File: config.mk
export PLATFORM = asap7
export DESIGN_NAME = stack_seq
export DESIGN_NICKNAME = d
export VERILOG_FILES = /design/src/rtl/stack_seq.sv
export SDC_FILE = /design/constraint.sdc
export NUM_CORES = 1
export LEC_CHECK = 0
export ABC_AREA = 1
export BUFFER_PORTS_ARGS = -buffer_cell BUFx2_ASAP7_75t_R
export CAP_MARGIN = 5
export CORE_AREA = 2.5 2.5 19.1 15.2
export CORNER = WC
export CTS_CLUSTER_SIZE = 14
export DETAILED_ROUTE_END_ITERATION = 12
export DIE_AREA = 0 0 21.6 17.7
export GPL_ROUTABILITY_DRIVEN = 0
export PLACE_DENSITY = 0.5
export SLEW_MARGIN = 40
export SYNTH_ARGS = -nofsm -noshare
export SYNTH_HDL_FRONTEND = slang
export SYNTH_SLANG_ARGS = --single-unit
File: constraint.sdc
# times in ps, capacitances in fF
create_clock -name clk -period 880 [get_ports clk]
set_clock_uncertainty 10 [all_clocks]
set_input_delay 176 -clock clk [delete_from_list [all_inputs] [get_ports clk]]
set_output_delay 176 -clock clk [all_outputs]
set_load 2 [all_outputs]
File: src/rtl/stack_seq.sv
// Stack access sequencer: runs 1..3 byte pushes or pulls on the stack page and
// strobes the regfile S pointer once per completed bus access.
module stack_seq #(
  parameter logic [7:0] STACK_PAGE = 8'h01
) (
  input  logic        clk,
  input  logic        RST,
  input  logic        start,
  input  logic        op,
  input  logic [1:0]  cnt,
  input  logic [23:0] din,
  input  logic [7:0]  S,
  input  logic        RDY,
  input  logic [7:0]  DI,
  output logic [15:0] AB,
  output logic [7:0]  DO,
  output logic        WE,
  output logic        push,
  output logic        pull,
  output logic        busy,
  output logic        done,
  output logic [23:0] dout
);

  typedef enum logic [1:0] {IDLE, PUSH, PULL, PCAP} state_t;

  state_t      state_reg;
  logic [1:0]  cnt_reg;
  logic [1:0]  rem_reg;
  logic [1:0]  k_reg;
  logic [23:0] din_reg;
  logic [23:0] dout_reg;
  logic        done_reg;

  logic [1:0]  byte_sel;
  logic [4:0]  push_bit;
  logic [4:0]  cap_bit;

  // Bus outputs follow the live S so each access sees the previous strobe.
  always_comb begin
    byte_sel = cnt_reg - 2'd1 - k_reg;
    push_bit = {byte_sel, 3'b000};
    cap_bit  = {k_reg - 2'd1, 3'b000};
    AB   = 16'h0000;
    DO   = 8'h00;
    WE   = 1'b0;
    push = 1'b0;
    pull = 1'b0;
    case (state_reg)
      PUSH: begin
        AB   = {STACK_PAGE, S};
        DO   = din_reg[push_bit +: 8];
        WE   = RDY;
        push = RDY;
      end
      PULL: begin
        AB   = {STACK_PAGE, S + 8'd1};
        pull = RDY;
      end
      default: ;
    endcase
  end

  assign busy = (state_reg != IDLE);
  assign done = done_reg;
  assign dout = dout_reg;

  always_ff @(posedge clk) begin
    if (RST) begin
      state_reg <= IDLE;
      cnt_reg   <= 2'd0;
      rem_reg   <= 2'd0;
      k_reg     <= 2'd0;
      din_reg   <= 24'h0;
      dout_reg  <= 24'h0;
      done_reg  <= 1'b0;
    end else begin
      done_reg <= 1'b0;
      case (state_reg)
        IDLE: begin
          if (start && cnt != 2'd0) begin
            cnt_reg   <= cnt;
            rem_reg   <= cnt;
            k_reg     <= 2'd0;
            din_reg   <= din;
            dout_reg  <= 24'h0;
            state_reg <= op ? PULL : PUSH;
          end
        end
        PUSH: begin
          if (RDY) begin
            k_reg   <= k_reg + 2'd1;
            rem_reg <= rem_reg - 2'd1;
            if (rem_reg == 2'd1) begin
              state_reg <= IDLE;
              done_reg  <= 1'b1;
            end
          end
        end
        PULL: begin
          if (RDY) begin
            // DI now carries the byte addressed on the previous access
            if (k_reg != 2'd0)
              dout_reg[cap_bit +: 8] <= DI;
            k_reg   <= k_reg + 2'd1;
            rem_reg <= rem_reg - 2'd1;
            if (rem_reg == 2'd1)
              state_reg <= PCAP;
          end
        end
        PCAP: begin
          if (RDY) begin
            dout_reg[cap_bit +: 8] <= DI;
            state_reg <= IDLE;
            done_reg  <= 1'b1;
          end
        end
        default: state_reg <= IDLE;
      endcase
    end
  end

endmodule

==> results of run 1 <==
-- per-stage QoR --
step,hold slack (ps),instances,worst slack [ps],power (mW)
6_report,83.1,598,138,0.185
5_1_grt,87.6,598,109,0.192
4_1_cts,84.0,598,132,0.187
3_5_place_dp,83.5,583,236,0.144
3_3_place_gp,82.9,580,251,0.142
2_1_floorplan,90.8,422,328,0.137
-- report_power, final --
part,switching (mW),total [mW],internal [mW]
registers,0.00402,0.0728,0.0686
logic,0.0430,0.0687,0.0252
clock network,0.0227,0.0434,0.0207
total,0.0697,0.185,0.115
-- layer usage --
metal | global-route usage, % | up-vias
M7 | 0 | -
M6 | 0 | 0
M5 | 2.85 | 2
M4 | 2.08 | 103
M3 | 7.09 | 181
M2 | 8.80 | 1905
M1 | - | 1482
-- final timing paths --
kind,startpoint,endpoint,slack (ps),cells past startpoint
worst max register to register,state_reg[1],dout[17],343,11
worst max-delay path,k_reg[0],DO[5],138,8
worst min register to register,dout[3],dout[3],83,3
worst min-delay path,dout[3],dout[3],83,3
-- final cells by class --
| cell class | instances | area (um2) |
|---|---|---|
| Tap cell | 92 | 2.68 |
| Inverter | 69 | 3.22 |
| Fill cell | 967 | 146 |
| Multi-Input combinational cell | 259 | 27.6 |
| Timing Repair Buffer | 99 | 7.44 |
| Tie cell | 7 | 0.306 |
| Clock buffer | 13 | 1.34 |
| Clock inverter | 2 | 0.146 |
| Sequential cell | 57 | 16.6 |
-- Yosys cell counts, types with 3 or more instances --
cell and number:
NAND2x1 60, OA21x2 52, NAND2x2 8, BUFx6f 3, BUFx12f 4, AOI21x1 42
NAND3x1 9, AND3x1 6, INVx2 3, NOR2x1 12, AND2x2 3, DFFHQNx1 57
NOR2x2 10, BUFx4f 3, INVx1 63, BUFx2 18, OAI21x1 31, AO21x1 17
-- kinds of logic (layout without fill, tap and decap cells) --
| logic type | after synthesis | count (layout) |
|---|---|---|
| buf+inv | 99 | 183 |
| xor+xnor | 2 | 2 |
| compound gates | 145 | 145 |
| flops | 57 | 57 |
| simple gates | 112 | 112 |
| other cells | 1 | 7 |
-- tightest hold or removal path, stage by stage, from the launching register on --
cell and delay [ps]:
DFFHQNx1 74, INVx1 17, OAI21x1 12, AOI21x1 13
==> summary.md, run 1 <==
| Metric | Value |
|---|---|
| Run status | `completed` |
| Number of post-CTS setup repair buffers | `0` |
| Max Fclk | `1350 MHz` |
| Initial Utilization | `24.8%` |
| Synth top area share | `32.7%` |
| Post-synthesis adder-cell area fraction | `0%` |
| Fin. Hold Viols | `0` |
| Setup TNS | `0 ps` |
| Post-Synthesis Cell Area | `50.9 um2` |
| Max clock buf depth | `2` |
| Synth unique cells | `29` |
| # resized after CTS | `0` |
| Top cells by area, synth | `DFFHQNx1 33%, OA21x2 10%, NAND2x1 10%, AOI21x1 9.6%, OAI21x1 7.1%` |
| Final min period | `742 ps` |
| First-pass GRT wire length | `1.97 mm` |
| Die area | `382 um2` |
| Via count | `3673` |
| Max Slew Vio Count | `0` |
| Most frequent cells in the layout | `97 x BUFx2, 63 x INVx1, 60 x NAND2x1, 56 x DFFHQNx1, 52 x OA21x2` |
| Main combinational cell family by area after synthesis | `compound AO/OA/AOI/OAI gates` |
| Crit end category | `output pin` |
| DRC Markers | `0` |
| Cell count after synthesis | `416` |
| Grt ovf | `0` |
| Die H | `17.7 um` |
| Syn_area_per_cell | `0.122 um2` |
| Core Area | `205 um2` |
| Final WL | `1.31 mm` |
| Hold crit path type | `register to register` |
| MaxCap Viol Count | `0` |
| Post-synthesis compound-gate area fraction | `31.0%` |
| 1st-iter DRT viols | `36` |
| Setup Crit Path Kind | `register to output pin` |
| Synth Warn # | `1` |
| VDD IR max | `0.861 mV` |
| P&R area growth vs syn | `16.8%` |
| Worst-margin pin slew | `179 ps` |
| # IOs | `100` |
| Fraction of layout cells with a size suffix above 1 | `38.9%` |
| # hold bufs at CTS | `0` |
| Startpoint class of the critical path | `register` |
| TritonCTS buffer count | `9` |
| M3 routed WL | `533 um` |
| M2 Wirelength | `530 um` |
| Dpl cell area | `57.9 um2` |
| Max-slew headroom | `44.0%` |
| Commonest non-fill, non-tap cell in the layout | `BUFx2` |
| Die width | `21.6 um` |
| RSZ-0062 raised after global routing | `no` |
| Period utilization | `84.4%` |
| M4 wire len | `115 um` |
| Largest stage delay, worst path | `129 ps` |
| Most frequent CP cell | `NAND2x1` |
| Diode count | `0` |
| Buffers and inverters on the worst path | `3` |
| Routed len/inst | `2.19 um` |
| #FFs+latches synth | `57` |
| Sequential cell area fraction in the yosys report | `32.7%` |
| Asr flop ratio synth | `0%` |
| Nets | `549` |
| Gr usage total | `4.20%` |
| CP delay by family, top | `buffers and inverters` |
| Slowest CP cell | `DFFHQNx1` |
| Vias in the first global route | `3532` |
| Post-route cell area | `59.4 um2` |
| DP HPWL | `1.08 mm` |
| First drt pass iteration count | `4` |
| CTS tree | `built` |
| Crit-path max FO | `17` |
| Fin util | `29.0%` |
| Pwr dens | `3110 nW/um2` |
| Synth Flop Type | `DFFHQNx1` |
| Simple-gate share of the synthesized area | `22.8%` |
| Reg clk slew, reported paths | `30 ps` |
| # H-tree levels | `3` |
| Std cell rows | `46` |
| WP data arrival | `556 ps` |
| WP data required | `694 ps` |
| Clock sinks | `57` |
| Most area-hungry cell type in the Yosys netlist | `DFFHQNx1` |
| Final setup fails | `0` |
| Post-synthesis xor/xnor area fraction | `0.631%` |
| Largest net degree at the start of global routing | `30` |
| Sequence of cells on the critical path | `INVx3, NAND2x1, NAND2x2, INVx2, NAND2x1, AO21x1, AOI21x1, BUFx2` |
| Port-buffer cells | `92` |
| Post-DRT Antenna Nets | `0` |
| Clock latency on the worst-skew pair | `89 ps` |
| LEAKAGE | `710 nW` |
| Avg Vias per Cell | `6.14` |
| Clock root buffer master | `BUFx4` |
(Power assumes the default switching activity.)
==> run 2: changes to the inputs <==
==> constraint.sdc (replaced) <==
# times in ps, capacitances in fF
create_clock -name clk -period 690 [get_ports clk]
set_clock_uncertainty 10 [all_clocks]
set_input_delay 138 -clock clk [delete_from_list [all_inputs] [get_ports clk]]
set_output_delay 138 -clock clk [all_outputs]
set_load 2 [all_outputs]
==> run 2 against run 1 <==
Net effect:
- combinational power rose by 31%
- global-route usage barely moved
- setup slack got worse by 85 ps
- hold slack got worse by 13 ps
- via count fell by 0.71%
- clock-buffer cell count rose by 1
- register-to-register slack got worse by 180 ps
- power rose by 39%
- first-iteration DRC count rose by 36%
- core utilization rose by 0.58 points
- routed wire length rose by 0.15%
- flip-flop and latch count did not move
- critical endpoint is now AB[4]
==> summary.md, run 2 (synthesis gave the netlist of run 1 again) <==
| Metric | Value |
|---|---|
| Run status | `completed` |
| Vias in the first global route | `3549` |
| Post-route setup slack | `52.4 ps` |
| Non-Filler Instances | `606` |
| # H-tree levels | `3` |
| Hold crit path type | `input pin to register` |
| Via count | `3647` |
| Fin. Hold Viols | `0` |
| Clock root buffer master | `BUFx4` |
| Die H | `17.7 um` |
| Setup TNS | `0 ps` |
| Max clock buf depth | `2` |
| # hold bufs at CTS | `0` |
| Gr usage total | `4.19%` |
| Initial Utilization | `24.8%` |
| Hold slack | `70.0 ps` |
| Reg-to-reg startpoint | `state_reg[0]` |
| Critical path destination | `AB[4]` |
| # IOs | `100` |
| WP data required | `542 ps` |
| Final WL | `1.31 mm` |
| Total power draw | `258 uW` |
| CTS tree | `built` |
| 1st-iter DRT viols | `49` |
| Avg Vias per Cell | `6.02` |
| CP startpoint | `state_reg[1]` |
| Worst reg-to-reg setup slack | `160 ps` |
| TritonCTS buffer count | `9` |
| Routed len/inst | `2.16 um` |
| Max Fclk | `1570 MHz` |
| R2R Path End | `k_reg[1]` |
| Grt ovf | `0` |
| Post-route cell area | `60.6 um2` |
| First drt pass iteration count | `4` |
| Die area | `382 um2` |
| VDD IR max | `1.08 mV` |
| Post-DRT Antenna Nets | `0` |
| Port-buffer cells | `92` |
| Fin util | `29.5%` |
| Final setup fails | `0` |
| Largest net degree at the start of global routing | `29` |
| Final min period | `638 ps` |
| Max-slew headroom | `49.5%` |
| First-pass GRT wire length | `1.98 mm` |
| DRC Markers | `0` |
| Startpoint class of the critical path | `register` |
| DP HPWL | `1.07 mm` |
| Crit end category | `output pin` |
| Pwr dens | `4250 nW/um2` |
| RSZ-0062 raised after global routing | `no` |
| Dpl cell area | `57.8 um2` |
| Reg clk slew, reported paths | `33 ps` |
| Crit-path max FO | `11` |
| Clock sinks | `57` |
| Commonest non-fill, non-tap cell in the layout | `BUFx2` |
| Max Slew Vio Count | `0` |
| Nets | `556` |
| Core Area | `205 um2` |
| Clock latency on the worst-skew pair | `90 ps` |
| Total placed cells including tap cells | `583` |
| Setup Crit Path Kind | `register to output pin` |
| Worst-margin pin slew | `162 ps` |
| MaxCap Viol Count | `0` |
| WP data arrival | `490 ps` |
| P&R area growth vs syn | `19.2%` |
| Most frequent cells in the layout | `101 x BUFx2, 63 x INVx1, 60 x NAND2x1, 56 x DFFHQNx1, 52 x OA21x2` |
| Die width | `21.6 um` |
| Reg2Reg Depth | `6` |
| LEAKAGE | `737 nW` |
| Setup WS pre-CTS | `103 ps` |
| Std cell rows | `46` |
| Period utilization | `92.4%` |
| Diode count | `0` |
| Fraction of layout cells with a size suffix above 1 | `39.9%` |
-- run 2: worst min-delay path by stage --
stage | from | to | slack [ps] | depth (start not counted)
2_1_floorplan | cnt_reg[1] | cnt_reg[1] | 91 | 2
3_3_place_gp | dout[4] | dout[4] | 83 | 3
3_5_place_dp | dout[0] | dout[0] | 84 | 3
4_1_cts | din[11] | din_reg[11] | 66 | 2
5_1_grt | din[11] | din_reg[11] | 62 | 2
6_report | din[11] | din_reg[11] | 70 | 2
-- run 2: timing repair --
action,4_1_cts,5_1_grt
setup buffers,0,5
setup endpoints to repair,1,9
resized for setup,1,0
pin swaps,0,1
-- run 2: critical path, stage by stage (launching register included) --
cell and delay (ps):
DFFHQNx1 92, BUFx3 44, BUFx3 37, INVx8 21, NAND2x2 28, NAND2x2 43, INVx1 36, AO21x1 42
AOI21x1 18, BUFx2 34
-- run 2: where the power goes --
part | internal, mW | total, mW | switching [mW]
clock | 0.0458 | 0.0758 | 0.0299
sequential | 0.0875 | 0.0918 | 0.00418
combinational | 0.0332 | 0.0900 | 0.0562
-- run 2: final cells by class --
| class | count | area (um2) |
|---|---|---|
| fillers | 975 | 145 |
| multi-input cells | 259 | 27.6 |
| flip-flops and latches | 57 | 16.6 |
| repair buffers | 106 | 7.93 |
| inverters | 69 | 3.22 |
| well taps | 92 | 2.68 |
| clock buffers | 14 | 2.04 |
| tie cells | 7 | 0.306 |
| clock inverters | 2 | 0.146 |
-- run 2: layer usage --
layer / routed length (um) / vias to the layer above / share of wire (%) / GRT usage, %
M7: 0 / - / 0 / 0
M6: 0 / 0 / 0 / 0
M5: 124 / 0 / 9.5 / 2.76
M4: 95 / 90 / 7.3 / 1.69
M3: 545 / 171 / 42 / 7.14
M2: 544 / 1889 / 42 / 9.13
M1: - / 1497 / - / -
==> run 3: changes to the inputs <==
--- a/config.mk
+++ b/config.mk
@@ -5,14 +5,13 @@
 export SDC_FILE = /design/constraint.sdc
 export NUM_CORES = 1
 export LEC_CHECK = 0
-export ABC_AREA = 1
 export BUFFER_PORTS_ARGS = -buffer_cell BUFx2_ASAP7_75t_R
 export CAP_MARGIN = 5
-export CORE_AREA = 2.5 2.5 19.1 15.2
+export CORE_AREA = 2.5 2.5 18 14.4
 export CORNER = WC
 export CTS_CLUSTER_SIZE = 14
 export DETAILED_ROUTE_END_ITERATION = 12
-export DIE_AREA = 0 0 21.6 17.7
+export DIE_AREA = 0 0 20.5 16.9
 export GPL_ROUTABILITY_DRIVEN = 0
 export PLACE_DENSITY = 0.5
 export SLEW_MARGIN = 40
==> run 3 against run 2 <==
Net effect:
- hold slack improved by 5.7 ps
- synthesized area fell by 13%
- register-to-register slack improved by 72 ps
- critical endpoint is now DO[6]
- highest routed layer unchanged
==> summary.md, run 3 <==
| Metric | Value |
|---|---|
| Run status | `completed` |
| Asr flop ratio synth | `0%` |
| Sequence of cells on the critical path | `XOR2x2, OR4x1, NOR2x1, AO221x1, BUFx2` |
| Synth Flop Type | `DFFHQNx1` |
| Setup TNS | `0 ps` |
| Largest net degree at the start of global routing | `54` |
| Final WL | `1.17 mm` |
| Post-Synthesis Cell Area | `44.4 um2` |
| Diode count | `0` |
| Most frequent cells after synthesis | `62 x BUFx2, 57 x DFFHQNx1, 52 x INVx1, 28 x OA211x2, 27 x AO32x1` |
| Most frequent cells in the layout | `97 x BUFx2, 57 x DFFHQNx1, 51 x INVx1, 28 x OA211x2, 27 x AO32x1` |
| R2R Path End | `din_reg[14]` |
| TritonCTS buffer count | `9` |
| Synth top area share | `37.5%` |
| Sequential cell area fraction in the yosys report | `37.5%` |
| Final min period | `635 ps` |
| WP data required | `542 ps` |
| Max clock buf depth | `2` |
| DRC Markers | `0` |
| Final setup fails | `0` |
| Synth unique cells | `28` |
| Nets | `448` |
| Worst reg-to-reg setup slack | `232 ps` |
| 1st-iter DRT viols | `89` |
| Hold depth | `3` |
| # IOs | `100` |
| Period utilization | `92.1%` |
| CTS tree | `built` |
| Hold crit path type | `input pin to register` |
| First-pass GRT wire length | `1.71 mm` |
| Reg-to-reg startpoint | `state_reg[0]` |
| Reg2Reg Depth | `6` |
| P&R area growth vs syn | `12.0%` |
| Vias in the first global route | `2959` |
| Slowest CP cell | `DFFHQNx1` |
| Top cells by area, synth | `DFFHQNx1 37%, BUFx2 10%, OA211x2 7.4%, AO32x1 7.1%, INVx1 5.1%` |
| Total power draw | `182 uW` |
| Largest stage delay, worst path | `125 ps` |
| Max-slew headroom | `44.5%` |
| Buffers and inverters on the worst path | `1` |
| Fraction of layout cells with a size suffix above 1 | `45.1%` |
| VDD IR max | `1.27 mV` |
| Post-DRT Antenna Nets | `0` |
| Die width | `20.5 um` |
| Clock sinks | `57` |
| Syn_area_per_cell | `0.121 um2` |
| Crit-path max FO | `9` |
| Max Fclk | `1570 MHz` |
| Clock latency on the worst-skew pair | `88 ps` |
| WP data arrival | `487 ps` |
| Std cell rows | `43` |
| Fin. Hold Viols | `0` |
| # hold bufs at CTS | `0` |
| Initial Utilization | `24.8%` |
| Core Area | `179 um2` |
| LEAKAGE | `607 nW` |
| Critical Path Stages | `5` |
| Synth Warn # | `1` |
| Setup Crit Path Kind | `register to output pin` |
| Number of post-CTS setup repair buffers | `0` |
| Commonest non-fill, non-tap cell in the layout | `BUFx2` |
| # H-tree levels | `3` |
| Hold_sp | `RST` |
| Routed len/inst | `2.38 um` |
| Die area | `346 um2` |
| Pwr dens | `3650 nW/um2` |
| RSZ-0062 raised after global routing | `no` |
| # resized after CTS | `0` |
| Grt ovf | `0` |
| #FFs+latches synth | `57` |
| Worst-margin pin slew | `177 ps` |
| Clock root buffer master | `BUFx4` |
| Port-buffer cells | `92` |
| Cell count after synthesis | `367` |
| MaxCap Viol Count | `0` |
| CP delay by family, top | `flip-flops` |
| Most common cell in the synthesized netlist | `BUFx2` |
| First drt pass iteration count | `4` |
| Avg Vias per Cell | `6.57` |
| Reg clk slew, reported paths | `29 ps` |
| Startpoint class of the critical path | `register` |
| Via count | `3232` |
| Gr usage total | `4.10%` |
| Most area-hungry cell type in the Yosys netlist | `DFFHQNx1` |
| DP HPWL | `921 um` |
| Hold endpoint | `done` |
| Max Slew Vio Count | `0` |
| Crit end category | `output pin` |
| Die H | `16.9 um` |
run 3: changes by cell type in the layout (fill, tap and decap cells not counted), sizes merged, moves of 9 or more:
cell / delta
NAND2: -54
NOR2: -11
OA211: +28
OA21: -45
OAI21: -28
NAND3: -9
AND2: +18
AO32: +26
INV: -18
AOI21: -40
run 3: how the worst max path moves through the flow:
stage               startpoint  endpoint  slack [ps]
floorplan                 S[2]     AB[7]         197
global placement          S[0]     AB[7]         126
detailed placement        S[0]     AB[7]         122
CTS                   k_reg[0]     DO[6]          44
global route          k_reg[0]     DO[6]          25
finish                k_reg[0]     DO[6]          55
run 3: layer usage:
metal	share of wire [%]	up-vias	track usage [%]	wire length [um]
M1	-	1260	-	-
M2	39	1695	8.50	461
M3	38	221	6.33	441
M4	16	56	3.59	192
M5	6.4	0	2.11	75
M6	0	0	0	0
M7	0	-	0	0
run 3: layout make-up:
class                           instances  area, um2
Fill cell                             819        130
Multi-Input combinational cell        177       19.1
Sequential cell                        57       16.6
Timing Repair Buffer                   97       7.22
Tap cell                               86       2.51
Inverter                               52       2.30
Clock buffer                           15       1.62
Tie cell                                7      0.306
Clock inverter                          1     0.0729
run 3: through the flow:
step	util [%]	area [um2]	setup WS [ps]	hold slack, ps	cells
finish	27.7	49.7	54.5	75.7	492
global route	27.7	49.7	25.2	68.1	492
CTS	27.7	49.7	43.6	70.7	492
detailed placement	26.8	48.0	122	89.8	476
global placement	26.6	47.7	126	89.2	474
floorplan	-	44.6	197	114	373
run 3: cells by family (layout without fill, tap and decap cells):
kind of cell | after synthesis | in the layout | synth area share [%]
flip-flops | 57 | 57 | 37.5
AO/OA/AOI/OAI | 101 | 101 | 25.7
XOR/XNOR | 11 | 11 | 3.98
buffers and inverters | 132 | 165 | 19.5
AND/OR/NAND/NOR | 65 | 65 | 13.2
other | 1 | 7 | 0.0986
run 3: worst reg2reg max path, stage by stage (launching register included):
cell	delay (ps)
DFFHQNx1	120
BUFx2	87
AND2x4	61
NAND2x2	49
BUFx6f	53
NAND2x1	19
OA211x2	53
run 3: where the power goes:
group	internal, mW	switching, mW
logic	0.0182	0.0179
clock network	0.0318	0.0274
registers	0.0829	0.00282
total	0.133	0.0481
